### config.mk
export PLATFORM = ihp-sg13g2
export DESIGN_NAME = logic_ops_serial_flat
export DESIGN_NICKNAME = d
export VERILOG_FILES = /design/src/rtl/logic_ops_serial_if.sv /design/src/rtl/logic_ops_serial.sv /design/src/flat_wrapper.sv
export SDC_FILE = /design/constraint.sdc
export NUM_CORES = 1
export LEC_CHECK = 0
export ABC_CLOCK_PERIOD_IN_PS = 1570
export BUFFER_PORTS_ARGS = -buffer_cell sg13g2_buf_2
export CORE_UTILIZATION = 56
export DETAILED_ROUTE_END_ITERATION = 10
export HOLD_SLACK_MARGIN = 0.15
export PLACE_DENSITY = 0.84
export SLEW_MARGIN = 10
export SYNTH_ARGS = -nofsm -noshare
export SYNTH_HDL_FRONTEND = slang
export SYNTH_SLANG_ARGS = --single-unit
### constraint.sdc
create_clock -name clk -period 1.57 [get_ports clk]
set_clock_uncertainty 0.05 [all_clocks]
set_input_delay 0.2355 -clock clk [delete_from_list [all_inputs] [get_ports clk]]
set_output_delay 0.2355 -clock clk [all_outputs]
set_load 0.01 [all_outputs]
### src/rtl/logic_ops_serial_if.sv
// Handshake bundle for logic_ops_serial: operand/op input channel and result output channel.
interface logic_ops_serial_if #(
    parameter int WIDTH = 16
);
    logic             in_valid;
    logic             in_ready;
    logic [WIDTH-1:0] a;
    logic [WIDTH-1:0] b;
    logic [2:0]       op;
    logic             out_valid;
    logic             out_ready;
    logic [WIDTH-1:0] result;
    logic             zero;
    logic             neg;

    modport master (
        output in_valid, a, b, op, out_ready,
        input  in_ready, out_valid, result, zero, neg
    );

    modport slave (
        input  in_valid, a, b, op, out_ready,
        output in_ready, out_valid, result, zero, neg
    );
endinterface

### src/rtl/logic_ops_serial.sv
// Chunk-serial logical-ops unit with valid/ready handshakes on both sides.
// Optional zero/neg result flags are enabled by defining LOGIC_OPS_SERIAL_FLAGS_EN.
module logic_ops_serial #(
    parameter int WIDTH = 16,
    parameter int CHUNK = 4
) (
    input logic               clk,
    input logic               rst_n,
    logic_ops_serial_if.slave bus
);
    localparam int NCHUNK = WIDTH / CHUNK;
    localparam int IDXW   = (NCHUNK > 1) ? $clog2(NCHUNK) : 1;

    typedef enum logic [1:0] {
        IDLE = 2'd0,
        BUSY = 2'd1,
        DONE = 2'd2
    } state_t;

    state_t           state_q, state_d;
    logic [IDXW-1:0]  idx_q, idx_d;
    logic             carry_q, carry_d;
    logic [WIDTH-1:0] a_q, a_d;
    logic [WIDTH-1:0] b_q, b_d;
    logic [2:0]       op_q, op_d;
    logic [WIDTH-1:0] result_q, result_d;
    logic             out_valid_q, out_valid_d;

    logic [CHUNK-1:0] a_chunk, b_chunk, chunk_res;
    logic             carry_out;
    logic [WIDTH-1:0] result_busy;
    logic             last_edge;

    always_comb begin
        a_chunk   = a_q[idx_q*CHUNK +: CHUNK];
        b_chunk   = b_q[idx_q*CHUNK +: CHUNK];
        chunk_res = '0;
        carry_out = 1'b0;
        case (op_q)
            3'b000:  chunk_res = a_chunk & b_chunk;
            3'b001:  chunk_res = a_chunk | b_chunk;
            3'b010:  chunk_res = ~a_chunk;
            3'b011:  chunk_res = a_chunk ^ b_chunk;
            3'b100:  chunk_res = ~(a_chunk & b_chunk);
            3'b101:  chunk_res = ~(a_chunk | b_chunk);
            3'b110:  chunk_res = ~(a_chunk ^ b_chunk);
            // Negation: invert and ripple the +1 across chunks via carry_q.
            default: {carry_out, chunk_res} = {1'b0, ~a_chunk} + {{CHUNK{1'b0}}, carry_q};
        endcase
    end

    // Only the chunk selected by idx_q is replaced; the rest keep their current value.
    genvar gi;
    generate
        for (gi = 0; gi < NCHUNK; gi++) begin : g_chunk
            assign result_busy[gi*CHUNK +: CHUNK] =
                (idx_q == IDXW'(gi)) ? chunk_res : result_q[gi*CHUNK +: CHUNK];
        end
    endgenerate

    assign last_edge    = (state_q == BUSY) && (idx_q == IDXW'(NCHUNK - 1));
    assign bus.in_ready = (state_q == IDLE);

    always_comb begin
        state_d     = state_q;
        idx_d       = idx_q;
        carry_d     = carry_q;
        a_d         = a_q;
        b_d         = b_q;
        op_d        = op_q;
        result_d    = result_q;
        out_valid_d = out_valid_q;
        case (state_q)
            IDLE: begin
                if (bus.in_valid) begin
                    a_d      = bus.a;
                    b_d      = bus.b;
                    op_d     = bus.op;
                    result_d = '0;
                    idx_d    = '0;
                    carry_d  = 1'b1;
                    state_d  = BUSY;
                end
            end
            BUSY: begin
                result_d = result_busy;
                carry_d  = carry_out;
                idx_d    = idx_q + 1'b1;
                if (last_edge) begin
                    state_d     = DONE;
                    out_valid_d = 1'b1;
                end
            end
            DONE: begin
                if (bus.out_ready) begin
                    out_valid_d = 1'b0;
                    state_d     = IDLE;
                end
            end
            default: state_d = IDLE;
        endcase
    end

    always_ff @(posedge clk or negedge rst_n) begin
        if (!rst_n) begin
            state_q     <= IDLE;
            idx_q       <= '0;
            carry_q     <= 1'b0;
            a_q         <= '0;
            b_q         <= '0;
            op_q        <= '0;
            result_q    <= '0;
            out_valid_q <= 1'b0;
        end else begin
            state_q     <= state_d;
            idx_q       <= idx_d;
            carry_q     <= carry_d;
            a_q         <= a_d;
            b_q         <= b_d;
            op_q        <= op_d;
            result_q    <= result_d;
            out_valid_q <= out_valid_d;
        end
    end

    assign bus.result    = result_q;
    assign bus.out_valid = out_valid_q;

`ifdef LOGIC_OPS_SERIAL_FLAGS_EN
    logic zero_q, zero_d;
    logic neg_q, neg_d;

    // Flags are taken from the fully assembled result on the final BUSY edge.
    always_comb begin
        zero_d = zero_q;
        neg_d  = neg_q;
        if (last_edge) begin
            zero_d = (result_busy == '0);
            neg_d  = result_busy[WIDTH-1];
        end
    end

    always_ff @(posedge clk or negedge rst_n) begin
        if (!rst_n) begin
            zero_q <= 1'b0;
            neg_q  <= 1'b0;
        end else begin
            zero_q <= zero_d;
            neg_q  <= neg_d;
        end
    end

    assign bus.zero = zero_q;
    assign bus.neg  = neg_q;
`else
    assign bus.zero = 1'b0;
    assign bus.neg  = 1'b0;
`endif
endmodule

### src/flat_wrapper.sv
// flat-port wrapper written by rule: the top's interface ports become plain ports
module logic_ops_serial_flat 
#(
    parameter int WIDTH = 16,
    parameter int CHUNK = 4
)
  (clk, rst_n, bus_in_valid, bus_a, bus_b, bus_op, bus_out_ready, bus_in_ready, bus_out_valid, bus_result, bus_zero, bus_neg);
  logic_ops_serial_if #(.WIDTH(WIDTH)) bus_i ();
  input logic clk;
  input logic rst_n;
  input wire logic [$bits(bus_i.in_valid)-1:0] bus_in_valid;
  input wire logic [$bits(bus_i.a)-1:0] bus_a;
  input wire logic [$bits(bus_i.b)-1:0] bus_b;
  input wire logic [$bits(bus_i.op)-1:0] bus_op;
  input wire logic [$bits(bus_i.out_ready)-1:0] bus_out_ready;
  output wire logic [$bits(bus_i.in_ready)-1:0] bus_in_ready;
  output wire logic [$bits(bus_i.out_valid)-1:0] bus_out_valid;
  output wire logic [$bits(bus_i.result)-1:0] bus_result;
  output wire logic [$bits(bus_i.zero)-1:0] bus_zero;
  output wire logic [$bits(bus_i.neg)-1:0] bus_neg;
  assign bus_i.in_valid = bus_in_valid;
  assign bus_i.a = bus_a;
  assign bus_i.b = bus_b;
  assign bus_i.op = bus_op;
  assign bus_i.out_ready = bus_out_ready;
  assign bus_in_ready = bus_i.in_ready;
  assign bus_out_valid = bus_i.out_valid;
  assign bus_result = bus_i.result;
  assign bus_zero = bus_i.zero;
  assign bus_neg = bus_i.neg;
  logic_ops_serial #(.WIDTH(WIDTH), .CHUNK(CHUNK)) u_core (.clk(clk), .rst_n(rst_n), .bus(bus_i));
endmodule
### ihp-sg13g2_excerpts/config.mk
# Some lines of ihp-sg13g2/config.mk
# The design's config.mk overrides what is set with ?=.
export DONT_USE_CELLS += \
sg13g2_lgcp_1 \
sg13g2_sighold \
sg13g2_slgcp_1 \
sg13g2_dfrbp_2
export IO_PLACER_V ?= Metal2
export IO_PLACER_H ?= Metal3
export MIN_ROUTING_LAYER    ?= Metal2
export MAX_ROUTING_LAYER    ?= Metal5
### ihp-sg13g2_excerpts/tech.lef
# Some lines of ihp-sg13g2/lef/sg13g2_tech.lef
LAYER Metal2
  TYPE ROUTING ;
  DIRECTION VERTICAL ;
  PITCH 0.48 ;
  WIDTH 0.20 ;
END Metal2
LAYER Metal3
  TYPE ROUTING ;
  DIRECTION HORIZONTAL ;
  PITCH 0.42 ;
  WIDTH 0.20 ;
END Metal3
LAYER Metal4
  TYPE ROUTING ;
  DIRECTION VERTICAL ;
  PITCH 0.48 ;
  WIDTH 0.20 ;
END Metal4
LAYER Metal5
  TYPE ROUTING ;
  DIRECTION HORIZONTAL ;
  PITCH 0.42 ;
  WIDTH 0.20 ;
END Metal5
# Some lines of ihp-sg13g2/lef/sg13g2_stdcell.lef
SITE CoreSite
  CLASS CORE ;
  SIZE 0.48 BY 3.78 ;
END CoreSite
### ihp-sg13g2_excerpts/setRC.tcl
# Some lines of ihp-sg13g2/setRC.tcl
# kohm/um and pF/um, for estimates until the routed wires are extracted.
set_layer_rc -layer Metal2 -resistance 2.53519E-03 -capacitance 1.69121E-04
set_layer_rc -layer Metal3 -resistance 1.54329E-03 -capacitance 1.82832E-04
set_layer_rc -layer Metal4 -resistance 6.31424E-04 -capacitance 1.66454E-04
set_layer_rc -layer Metal5 -resistance 6.84051E-04 -capacitance 8.57431E-05
set_wire_rc -signal -resistance 2.07259E-03 -capacitance 1.73072E-04
set_wire_rc -clock -resistance 2.48603E-03 -capacitance 1.44812E-04
### ihp-sg13g2_excerpts/cells.lib
/* An excerpt, not the whole library; the values are those that the flow read. Cells: for some kinds
   of gate, the type with the most total area after synthesis of the first run. It also covers part
   of the worst setup path after synthesis of the first run. Delay tables are given for some arcs of
   that path, cut to the rows and columns near its slews and loads. Where several tables fit an
   arc's edges, the slowest sets its delay; tables that set no delay on this path are left out.
   Further tables are examples, with their first few index points only. Everything else is left out.
   */
/* ihp-sg13g2/lib/sg13g2_stdcell_typ_1p20V_25C.lib */
library (sg13g2_stdcell_typ_1p20V_25C) {
  delay_model : table_lookup;
  capacitive_load_unit (1,pf);
  leakage_power_unit : "1pW";
  time_unit : "1ns";
  voltage_unit : "1V";
  nom_temperature : 25;
  nom_voltage : 1.2;
  operating_conditions (sg13g2_stdcell_typ_1p20V_25C) {
    process : 1;
    temperature : 25;
    voltage : 1.2;
  }
  lu_table_template (TIMING_DELAY_7x7ds1) {
    variable_1 : input_net_transition;
    variable_2 : total_output_net_capacitance;
  }
  power_lut_template (passive_POWER_7x1ds1) {
    variable_1 : input_transition_time;
  }
  cell (sg13g2_a21oi_1) {
    area : 9.072;
    pin (Y) {
      direction : "output";
      function : "!((A1*A2)+B1)";
      max_capacitance : 0.3;
      timing () {
        related_pin : "A2";
        timing_sense : negative_unate;
        timing_type : combinational;
        cell_fall (TIMING_DELAY_7x7ds1) {
          index_1 ("0.0966, 0.174");
          index_2 ("0.001, 0.0234");
          values ( \
            "0.0725252, 0.175583", \
            "0.0914559, 0.207923" \
          );
        }
      }
    }
    pin (A1) {
      direction : "input";
      capacitance : 0.00301392;
    }
    pin (A2) {
      direction : "input";
      capacitance : 0.00304949;
    }
    pin (B1) {
      direction : "input";
      capacitance : 0.00287829;
    }
  }
  cell (sg13g2_buf_16) {
    area : 45.36;
    pin (X) {
      direction : "output";
      function : "A";
      max_capacitance : 4.8;
      timing () {
        related_pin : "A";
        timing_sense : positive_unate;
        timing_type : combinational;
        cell_rise (TIMING_DELAY_7x7ds1) {
          index_1 ("0.0186, 0.0966");
          index_2 ("0.001, 0.3744, 0.624");
          values ( \
            "0.0559696, 0.129942, 0.174003", \
            "0.09361, 0.168776, 0.212744" \
          );
        }
      }
    }
    pin (A) {
      direction : "input";
      capacitance : 0.0170499;
    }
  }
  cell (sg13g2_dfrbpq_1) {
    area : 48.9888;
    cell_leakage_power : 510.516;
    pin (Q) {
      direction : "output";
      function : "IQ";
      max_capacitance : 0.3;
    }
    pin (CLK) {
      direction : "input";
      capacitance : 0.00276968;
      internal_power () {
        rise_power (passive_POWER_7x1ds1) {
          index_1 ("0.0186, 0.0966, 0.174");
          values ( \
            "0.0110468, 0.0106605, 0.0106869" \
          );
        }
      }
    }
    pin (D) {
      direction : "input";
      capacitance : 0.00141962;
    }
    pin (RESET_B) {
      direction : "input";
      capacitance : 0.00508666;
    }
    ff (IQ,IQN) {
      clear : "RESET_B'";
      clocked_on : "CLK";
      next_state : "D";
    }
  }
  cell (sg13g2_mux2_1) {
    area : 18.144;
    cell_leakage_power : 246.339;
    pin (X) {
      direction : "output";
      function : "(!S*A0)+(S*A1)";
      max_capacitance : 0.3;
    }
    pin (A0) {
      direction : "input";
      capacitance : 0.00278055;
    }
    pin (A1) {
      direction : "input";
      capacitance : 0.00288461;
    }
    pin (S) {
      direction : "input";
      capacitance : 0.00505031;
    }
  }
  cell (sg13g2_nand3_1) {
    area : 9.072;
    cell_leakage_power : 87.1848;
    pin (Y) {
      direction : "output";
      function : "!(A*B*C)";
      max_capacitance : 0.3;
    }
    pin (A) {
      direction : "input";
      capacitance : 0.00287977;
    }
    pin (B) {
      direction : "input";
      capacitance : 0.00300949;
    }
    pin (C) {
      direction : "input";
      capacitance : 0.00297917;
    }
  }
  cell (sg13g2_nor2_1) {
    area : 7.2576;
    pin (Y) {
      direction : "output";
      function : "!(A+B)";
      max_capacitance : 0.3;
      timing () {
        related_pin : "B";
        timing_sense : negative_unate;
        timing_type : combinational;
        cell_fall (TIMING_DELAY_7x7ds1) {
          index_1 ("0.0966, 0.174, 0.3294");
          index_2 ("0.001, 0.0234, 0.039");
          values ( \
            "0.0431965, 0.119781, 0.157191", \
            "0.0545436, 0.154157, 0.198188", \
            "0.0688692, 0.205559, 0.262306" \
          );
        }
      }
    }
    pin (A) {
      direction : "input";
      capacitance : 0.00304068;
    }
    pin (B) {
      direction : "input";
      capacitance : 0.00291906;
    }
  }
  cell (sg13g2_o21ai_1) {
    area : 9.072;
    cell_leakage_power : 126.64;
    pin (Y) {
      direction : "output";
      function : "!((A1+A2)*B1)";
      max_capacitance : 0.3;
    }
    pin (A1) {
      direction : "input";
      capacitance : 0.00337155;
    }
    pin (A2) {
      direction : "input";
      capacitance : 0.0033406;
    }
    pin (B1) {
      direction : "input";
      capacitance : 0.00320963;
    }
  }
  cell (sg13g2_xor2_1) {
    area : 14.5152;
    pin (X) {
      direction : "output";
      function : "(A^B)";
      max_capacitance : 0.3;
      timing () {
        related_pin : "A";
        timing_sense : positive_unate;
        timing_type : combinational;
        when : "!B";
        cell_fall (TIMING_DELAY_7x7ds1) {
          index_1 ("0.0186, 0.0966, 0.174");
          index_2 ("0.001, 0.0234, 0.039");
          values ( \
            "0.0876569, 0.14919, 0.184604", \
            "0.116582, 0.179129, 0.214719", \
            "0.136023, 0.200303, 0.236138" \
          );
        }
      }
    }
    pin (A) {
      direction : "input";
      capacitance : 0.00574527;
    }
    pin (B) {
      direction : "input";
      capacitance : 0.00513561;
    }
  }
}
Word-level counts from Yosys, hierarchy flattened

Index checks and enable logic that the tools add are counted.

Output and inout port bits: 20
Bits of input ports: 39
Flip-flop bits (word level): 57

$add $sub $neg: 2
Equal/unequal tests: 18
Muxes and demuxes: 19
Shift operators: 2
Reduce and logical (&&, ||, !) cells: 15
Bitwise operators: 7

Operators with widths:

| operator                                               | count |
|---|---|
| one-hot mux 16 bit (2 select lines)                    | 1 |
| variable part select 16 x 5 -> 4 bit                   | 2 |
| one-hot mux 4 bit (7 select lines)                     | 1 |
| AND reduction 3 bit                                    | 6 |
| 2-to-1 mux 16 bit                                      | 1 |
| 2-to-1 mux 4 bit                                       | 4 |
| inverter 4 bit                                         | 4 |
| inequality test 2 x 1 -> 1 bit (second input constant) | 5 |
| == test 3 bit (second input constant)                  | 3 |
| 2-to-1 mux 2 bit                                       | 4 |
| OR reduction 7 bit                                     | 1 |
| == test 2 bit (second input constant)                  | 3 |
| == test 3 x 2 -> 1 bit (second input constant)         | 2 |
| one-hot mux 2 bit (3 select lines)                     | 1 |
| adder 4 x 1 -> 5 bit                                   | 1 |
| bitwise AND 4 bit                                      | 1 |
| == test 2 x 1 -> 1 bit (second input constant)         | 2 |
| zero test 2 bit                                        | 2 |
| 2-to-1 mux 1 bit                                       | 4 |
| inequality test 2 bit (second input constant)          | 2 |
| OR 4 bit                                               | 1 |
| one-hot mux 1 bit (2 select lines)                     | 2 |
| one-hot mux 2 bit (2 select lines)                     | 1 |
| AND reduction 2 bit                                    | 2 |
| other kinds (6)                                        | 7 |

Longest topological paths before layout

Gate-level depths: netlist of the first run.

Word-level depth: 6
Mapped depth: 8
Mapped depth without buffers: 6

Worst setup path before layout of the first run

No wires, ideal clock.

Path kind: register to register
Start: register u_core.idx_q[1]
End: register u_core.result_q[6], in the netlist u_core.bus.result[6]
Data arrival time: 1196 ps
Period minus slack after synthesis: 1374 ps
Buffers on the path: 1
Path slack: 196 ps
Stages on the path, launching flop included: 8
Required time: 1393 ps
Path through: dfrbpq_1 > buf_16 > mux4_1 > xor2_1 > a221oi_1 > nor2_1 > nor4_2 > a21oi_1

Longest elaborated chain between the ends: 6

Ends and longest elaborated chain:

| item                                                    | RTL line                                       | source |
|---|---|---|
| start, declared                                         | logic_ops_serial.sv:21                         | `logic [IDXW-1:0] idx_q, idx_d;` |
| start signal, assigned                                  | logic_ops_serial.sv:116                        | `idx_q <= idx_d;` |
| variable part select 16 x 5 -> 4 bit (on tied branches) | logic_ops_serial.sv:35, logic_ops_serial.sv:36 |  |
| inverter 4 bit, or another cell as far along            | logic_ops_serial.sv:42, logic_ops_serial.sv:48 |  |
| adder 4 x 1 -> 5 bit, or another cell as far along      | logic_ops_serial.sv:48                         | `default: {carry_out, chunk_res} = {1'b0, ~a_chunk} + {{CHUNK{1'b0}}, carry_q};` |
| one-hot mux 4 bit (7 select lines)                      | logic_ops_serial.sv:39                         | `case (op_q)` |
| 2-to-1 mux 4 bit                                        | logic_ops_serial.sv:57                         | `(idx_q == IDXW'(gi)) ? chunk_res : result_q[gi*CHUNK +: CHUNK];` |
| one-hot mux 16 bit (2 select lines)                     | logic_ops_serial.sv:73                         | `case (state_q)` |
| end signal, assigned                                    | logic_ops_serial.sv:121                        | `result_q <= result_d;` |
| end, declared                                           | logic_ops_serial.sv:26                         | `logic [WIDTH-1:0] result_q, result_d;` |

Several ways; a longest one is shown, not always the timed one. The select of a mux whose other input is x is not followed.
A chain may end at the register's enable or synchronous reset.

Final worst setup path of the first run

Start: register u_core.idx_q[0]
End: register u_core.result_q[0], in the netlist u_core.bus.result[0]

The elaborated chain is that of the path after synthesis.

The excerpt's cells in the synthesized netlist of the first run

Cells by type:

| library cell                  | count | area of all instances (µm²) |
|---|---|---|
| dfrbpq_1                      | 57    | 2792.4 |
| mux2_1                        | 36    | 653.2 |
| o21ai_1                       | 24    | 217.7 |
| nand3_1                       | 16    | 145.2 |
| nor2_1                        | 15    | 108.9 |
| a21oi_1                       | 7     | 63.5 |
| buf_16                        | 1     | 45.4 |
| xor2_1                        | 1     | 14.5 |
| types not in the excerpt (26) | 98    | 1217.3 |
| total                         | 255   | 5258.0 |

Slew, load and delay along the worst setup path after synthesis of the first run

No wires, ideal clock.

Path kind: register to register
Launch clock arrival: 0.0000 ns

Arcs:

| library cell | timing arc | transitions  | input slew (ns) | load capacitance (pF) | cell delay (ns) | output arrival (ns) |
|---|---|---|---|---|---|---|
| dfrbpq_1     | CLK to Q   | rise to rise | 0.0000          | 0.0173                | 0.1948          | 0.1948 |
| buf_16       | A to X     | rise to rise | 0.0798          | 0.0487                | 0.0951          | 0.2899 |
| mux4_1       | S0 to X    | rise to fall | 0.0287          | 0.0280                | 0.2926          | 0.5826 |
| xor2_1       | A to X     | fall to fall | 0.1135          | 0.0030                | 0.1263          | 0.7089 |
| a221oi_1     | A2 to Y    | fall to rise | 0.0512          | 0.0030                | 0.1491          | 0.8580 |
| nor2_1       | B to Y     | rise to fall | 0.1076          | 0.0058                | 0.0620          | 0.9200 |
| nor4_2       | A to Y     | fall to rise | 0.0421          | 0.0120                | 0.1852          | 1.1052 |
| a21oi_1      | A2 to Y    | rise to fall | 0.1638          | 0.0014                | 0.0912          | 1.1964 |

Data arrival time: 1.1964 ns
Required time: 1.3925 ns
Path slack: 0.1962 ns

==> results of run 1 <==
metal layers:
layer,vias up,wire (um),global-route usage
Metal2,1145,5930,0.257
Metal3,112,4580,0.132
Metal1,1236,-,-
Metal5,-,0,0
Metal4,0,996,0.0111
placed cells by master, fill, tap and decap left out, types with 2 or more instances in the layout:
cell type and count:
or2_1 5, a21oi_1 7, nor2_1 15, nor3_1 5, tielo 2, buf_4 3, a22oi_1 3, a221oi_1 5
buf_2 62, nand4_1 3, dfrbpq_1 55, nand2_1 16, dfrbpq_2 2, nand3_1 16, o21ai_1 24, buf_1 27
nand2b_1 8, mux2_1 36, nor4_1 2, and2_1 4, buf_8 19, or3_1 2, mux4_1 8, dlygate4sd3_1 38
inv_1 15
what timing repair did:
| item | in CTS | in global routing |
|---|---|---|
| hold endpoints to repair | 42 | 0 |
| gates resized for setup | 1 | 7 |
| hold buffers | 38 | 0 |
| setup buffers | 0 | 7 |
| pin swaps | 0 | 11 |
| endpoints found under the setup margin | 1 | 16 |
power groups by stage:
stage	combinational, mW	sequential [mW]	clock [mW]
after global placement	2.25	3.18	0
after detailed placement	2.32	3.20	0
after global routing	2.89	3.28	1.31
final	2.65	3.23	1.23
after floorplan	1.89	3.09	0
after CTS	2.41	3.18	1.22
worst max-delay path, delay by kind of cell (launching register included):
kind | cells | cell delay [ns]
flops | 1 | 0.19
compound gates | 3 | 0.33
mux | 1 | 0.31
buf+inv | 3 | 0.27
simple gates | 2 | 0.26
registers in the layout, summed over array words and instances, names as in the netlist:
register              flops
u_core.op_q               3
u_core.state_q            2
u_core.b_q               16
u_core.carry_q            1
u_core.bus.out_valid      1
u_core.a_q               16
u_core.bus.result        16
u_core.idx_q              2
stage by stage:
| stage | cell area, um2 | power [mW] |
|---|---|---|
| 6_report | 6920 | 7.10 |
| 5_1_grt | 6920 | 7.49 |
| 4_1_cts | 6820 | 6.81 |
| 3_5_place_dp | 5770 | 5.52 |
| 3_3_place_gp | 5770 | 5.43 |
| 2_1_floorplan | 5270 | 4.98 |
layout make-up:
class / instances / area (um2)
multi-input combinational: 170 / 2160
clock inverter: 7 / 38.1
fill: 327 / 2200
sequential: 57 / 2800
timing repair buffer: 132 / 1480
inverter: 8 / 43.5
tie: 2 / 14.5
clock buffer: 17 / 392
path summary, 6_finish.rpt:
check	start	end	slack, ns	cells after the start
worst max-delay path	u_core.idx_q[0]	u_core.bus.result[0]	0.02	9
worst min-delay path	u_core.bus.result[7]	u_core.bus.result[7]	0.24	2
worst max register to register	u_core.idx_q[0]	u_core.bus.result[0]	0.02	9
worst min register to register	u_core.bus.result[7]	u_core.bus.result[7]	0.24	2
max in group asynchronous	rst_n	u_core.a_q[4]	0.53	4
min in group asynchronous	rst_n	u_core.a_q[13]	0.49	2
logic make-up after synthesis:
kind of cell	after synthesis	share of synthesized area
other	1	0.00138
flip-flops	57	0.531
multiplexers	45	0.186
AO/OA/AOI/OAI	41	0.0783
AND/OR/NAND/NOR	83	0.143
buffers and inverters	27	0.0573
XOR/XNOR	1	0.00276
==> out/results.ini, run 1 <==
[power]
power.switching_mw=2.08
power_switching_share=0.293
clockPowerShare=0.173
p_seq_frac=0.454
power_density_nw_per_um2=1030
leakage_nw=207
p_int_mw=5.02
worst_ir_drop_vdd_v=0.00700
p_comb_frac=0.373

[run]
cap_violations=0

[timing]
rsz0062_at_grt=true
fin_crit_ns=1.55
worst_pin_slew_ns=0.267
tns_ns=0
drv_fanout=1
setup_viol=0
min_period_over_period=0.987
layout_setup_ws_ns=0.0211
drv_slew=0
fmax_ghz=0.646
fin_worst_hold_slack_ns=0.237
timing.max_slew.rel_slack=0.894
hold_viol=0

[grt]
grt_pass1_vias=2539
grtUsageTotal=0.0958
grt_max_degree=17
grt-ovfl-total=0
antenna_found_initial=0
grt_pass1_wl_um=18100

[synth]
synth_area_um2=5260
yosysUniqueCellTypes=34
synthTopCellsByCount=57 x dfrbpq_1, 36 x mux2_1, 24 x o21ai_1, 16 x nand2_1, 16 x nand3_1
ys_seq_elements=57
yosys.area.top_type=dfrbpq_1
netlist_top_cells_area=dfrbpq_1 53%, mux2_1 12%, mux4_1 5.8%, o21ai_1 4.1%, nand3_1 2.8%
ys.flop_type=dfrbpq_1
synth_most_common_cell=dfrbpq_1
synth.avg_cell_area_um2=20.6
yosysSeqAreaShare=0.531
synth_warnings=1
syn_inst=255
synth_top_area_frac=0.531

[die]
io_pins=59
dieArea_um2=17400
die_w_um=132
die_h_um=132
initial_core_util=0.577
rows=25
core_area_um2=9120
tapCellCount=0

[finish]
final_layout_size_suffix_gt1_frac=0.234
antennaDiodeCount=0
final_cells=393
area_delta_synth_final_pct=31.6
post-route-util=0.759
fin_nets=427

[detailed_routing]
drtAntennaViolNets=0
initialDrtViolationCount=169
firstDrtPassIters=4
routed_wl_um=11500
drc=0
vias=2493
wl_per_cell_um=29.3
viasPerCell=6.34

[setup_path]
cp.arrival_ns=1.69
path_cells=buf_8, buf_1, mux4_1, a21oi_1, a221oi_1, nor4_1, nand2b_1, buf_4, o21ai_1
slowest_delay_ns=0.31
path_class=register to register
critPathLaunchType=register
slowest_stage=mux4_1
endpoint_kind=register
critPathMaxFanout=6
cp_data_required_time_ns=1.71

[cts]
cts_root_buffer=buf_4
clock_path_buffers=2
numClockSinks=57
cts_made_buffers=17
clk_pin_slew_worst_paths_ns=0.03
clock_latency_ns=0.33
htreeDepth=4
cts_tree=done

[placed_design]
dp.cells=324
port_buffers=56
dp_slack_ns=0.00151
dpl.hpwl_um=7270
place.gp.congestion=0.506

[worst_hold_path]
holdCritPathClass=register to register

[outcome]
violations=fanout limit
status=finished, violations left

Power figures use the tool's default switching activity.
==> inputs of run 2 (changes only) <==
--- a/config.mk
+++ b/config.mk
@@ -7,10 +7,10 @@
 export LEC_CHECK = 0
 export ABC_CLOCK_PERIOD_IN_PS = 1570
 export BUFFER_PORTS_ARGS = -buffer_cell sg13g2_buf_2
-export CORE_UTILIZATION = 56
+export CORE_UTILIZATION = 30
 export DETAILED_ROUTE_END_ITERATION = 10
 export HOLD_SLACK_MARGIN = 0.15
-export PLACE_DENSITY = 0.84
+export PLACE_DENSITY = 0.51
 export SLEW_MARGIN = 10
 export SYNTH_ARGS = -nofsm -noshare
 export SYNTH_HDL_FRONTEND = slang
==> run 2 against run 1 <==
Compared with the run above:
- the run still ends with fanout limit unresolved
- design area is 1.3% lower
- cell count is 1.8% lower
- critical path depth fell by 2
- worst hold slack got worse by 0.065 ns
- critical endpoint is now u_core.bus.result[1]
- largest cell class unchanged
- largest power group unchanged
==> out/results.ini, run 2 (same netlist as run 1, synthesis figures left out) <==
[cts]
clock_path_buffers=2  ; unchanged
htreeDepth=4  ; unchanged
clock_latency_ns=0.33  ; about the same
numClockSinks=57  ; unchanged
cts_made_buffers=17  ; unchanged
clk_pin_slew_worst_paths_ns=0.03  ; about the same
cts_tree=done
cts_root_buffer=buf_4

[placed_design]
dp_slack_ns=0.0458  ; +0.0443 ns
place.gp.congestion=0.492  ; -2.8%
placed_cell_area_um2=5780  ; +0.19%
port_buffers=56  ; unchanged
dpl.hpwl_um=8150  ; +12%

[setup_path]
critPathLaunchType=register
critPathMaxFanout=7  ; +1
critPathLaunch=u_core.idx_q[0]
crit_buf_inv=1  ; -2
rrSetupSlack_ns=0.10  ; +0.08 ns
reg2reg_to=u_core.bus.result[1]
cp_data_required_time_ns=1.72  ; about the same
path_depth=7  ; -2
endpoint_kind=register
cp.arrival_ns=1.62  ; -0.07 ns
slowest_delay_ns=0.31  ; about the same
worstRegToRegCells=7  ; -2
path_class=register to register
path_cells=buf_8, mux4_1, o21ai_1, a21o_1, nand3_1, or4_1, o21ai_1
timing.rr.start=u_core.idx_q[0]
crit_family=compound AO/OA/AOI/OAI gates
slowest_stage=mux4_1
worst_path_most_repeated_cell=o21ai_1

[grt]
grt_pass1_wl_um=16400  ; -9.3%
grt_pass1_vias=2490  ; -1.9%
antenna_found_initial=0  ; unchanged
grt_max_degree=17  ; unchanged
grtUsageTotal=0.0523  ; -0.0434
grt-ovfl-total=0  ; unchanged

[timing]
min_period_over_period=0.935  ; -0.0512
fmax_ghz=0.681  ; +5.5%
setup_viol=0  ; unchanged
layout_setup_ws_ns=0.101  ; +0.0804 ns
drv_slew=0  ; unchanged
timing.max_slew.rel_slack=0.911  ; +0.0174
worst_pin_slew_ns=0.223  ; -0.0436 ns
hold_viol=0  ; unchanged
fin_crit_ns=1.47  ; -0.0804 ns
drv_fanout=1  ; unchanged

[run]
cap_violations=0  ; unchanged

[die]
rows=34  ; +36%
tapCellCount=0  ; unchanged
die_w_um=167  ; +27%
core_area_um2=17000  ; +86%
initial_core_util=0.310  ; -0.267
die_h_um=167  ; +27%
dieArea_um2=28000  ; +61%
io_pins=59  ; unchanged

[finish]
antennaDiodeCount=0  ; unchanged
final_layout_size_suffix_gt1_frac=0.223  ; -0.0113
layout_common_cells=59 x buf_2, 56 x dfrbpq_1, 37 x dlygate4sd3_1
postLayoutCellArea_um2=6830  ; -1.3%
final_common_cell=buf_2
fin_nets=420  ; -1.6%
area_delta_synth_final_pct=30.0

[detailed_routing]
routed_wl_um=10400  ; -10%
drtAntennaViolNets=0  ; unchanged
drc=0  ; unchanged
wl_per_cell_um=26.8  ; -8.4%
viasPerCell=5.96  ; -6.1%
firstDrtPassIters=4  ; unchanged
initialDrtViolationCount=119  ; -30%
vias=2299  ; -7.8%

[worst_hold_path]
holdCritPathClass=input port to register
hold-path-cell-count=4  ; +2
holdPathEnd=u_core.idx_q[0]
hp-start=bus_in_valid

[outcome]
status=finished, violations left
violations=fanout limit

[power]
worst_ir_drop_vdd_v=0.0182  ; +160%
p_total_mw=6.84  ; -3.6%
leakage_nw=686  ; +230%
power_density_nw_per_um2=1000  ; -2.4%

run 2: cell count changes in the layout (fill, tap and decap cells not counted), sizes merged:
cell         change
buf              -6
dlygate4sd3      -1
run 2: layout make-up:
class | instances | area [um2]
timing repair buffer | 125 | 1390
inverter | 8 | 43.5
clock inverter | 7 | 38.1
clock buffer | 17 | 392
sequential | 57 | 2790
multi-input combinational | 170 | 2160
fill | 1028 | 10100
tie | 2 | 14.5
run 2: worst reg2reg max path: stages, from the launching register on:
cell      delay, ns
dfrbpq_1       0.19
buf_8          0.10
mux4_1         0.31
o21ai_1        0.12
a21o_1         0.12
nand3_1        0.08
or4_1          0.26
o21ai_1        0.12
run 2: where the power goes:
part           total (mW)  switching, mW  internal (mW)
logic                2.47           1.19           1.28
registers            3.17          0.290           2.88
clock network        1.21          0.428          0.779
total                6.84           1.91           4.93
run 2: what timing repair did:
action / in CTS / in global routing
resized for setup: 0 / 2
setup buffers: 0 / 1
endpoints found under the hold margin: 40 / 0
endpoints found under the setup margin: 0 / 16
hold buffers: 37 / 0
run 2: routing by layer:
layer / share of wire / track usage / wire, um / up-vias
Metal1: - / - / - / 1227
Metal2: 0.53 / 0.124 / 5440 / 1050
Metal3: 0.47 / 0.0888 / 4830 / 22
Metal4: 0.0082 / 0 / 85 / 0
Metal5: 0 / 0 / 0 / -
run 2: stage by stage:
stage	std cells	util	hold WS, ns	TNS [ns]
floorplan	256	-	0.242	0
detailed placement	324	0.341	0.232	0
global route	386	0.403	0.184	-0.000288
global placement	324	0.341	0.227	0
CTS	385	0.402	0.172	0
finish	386	0.403	0.172	0
run 2: worst max path at each step:
stage | end | slack (ns)
final | u_core.bus.result[1] | 0.10
after global routing | u_core.bus.result[13] | -0.0003
after CTS | u_core.bus.result[15] | 0.03
after detailed placement | u_core.bus.result[15] | 0.05
after global placement | u_core.bus.result[15] | 0.08
after floorplan | u_core.bus.result[6] | 0.20
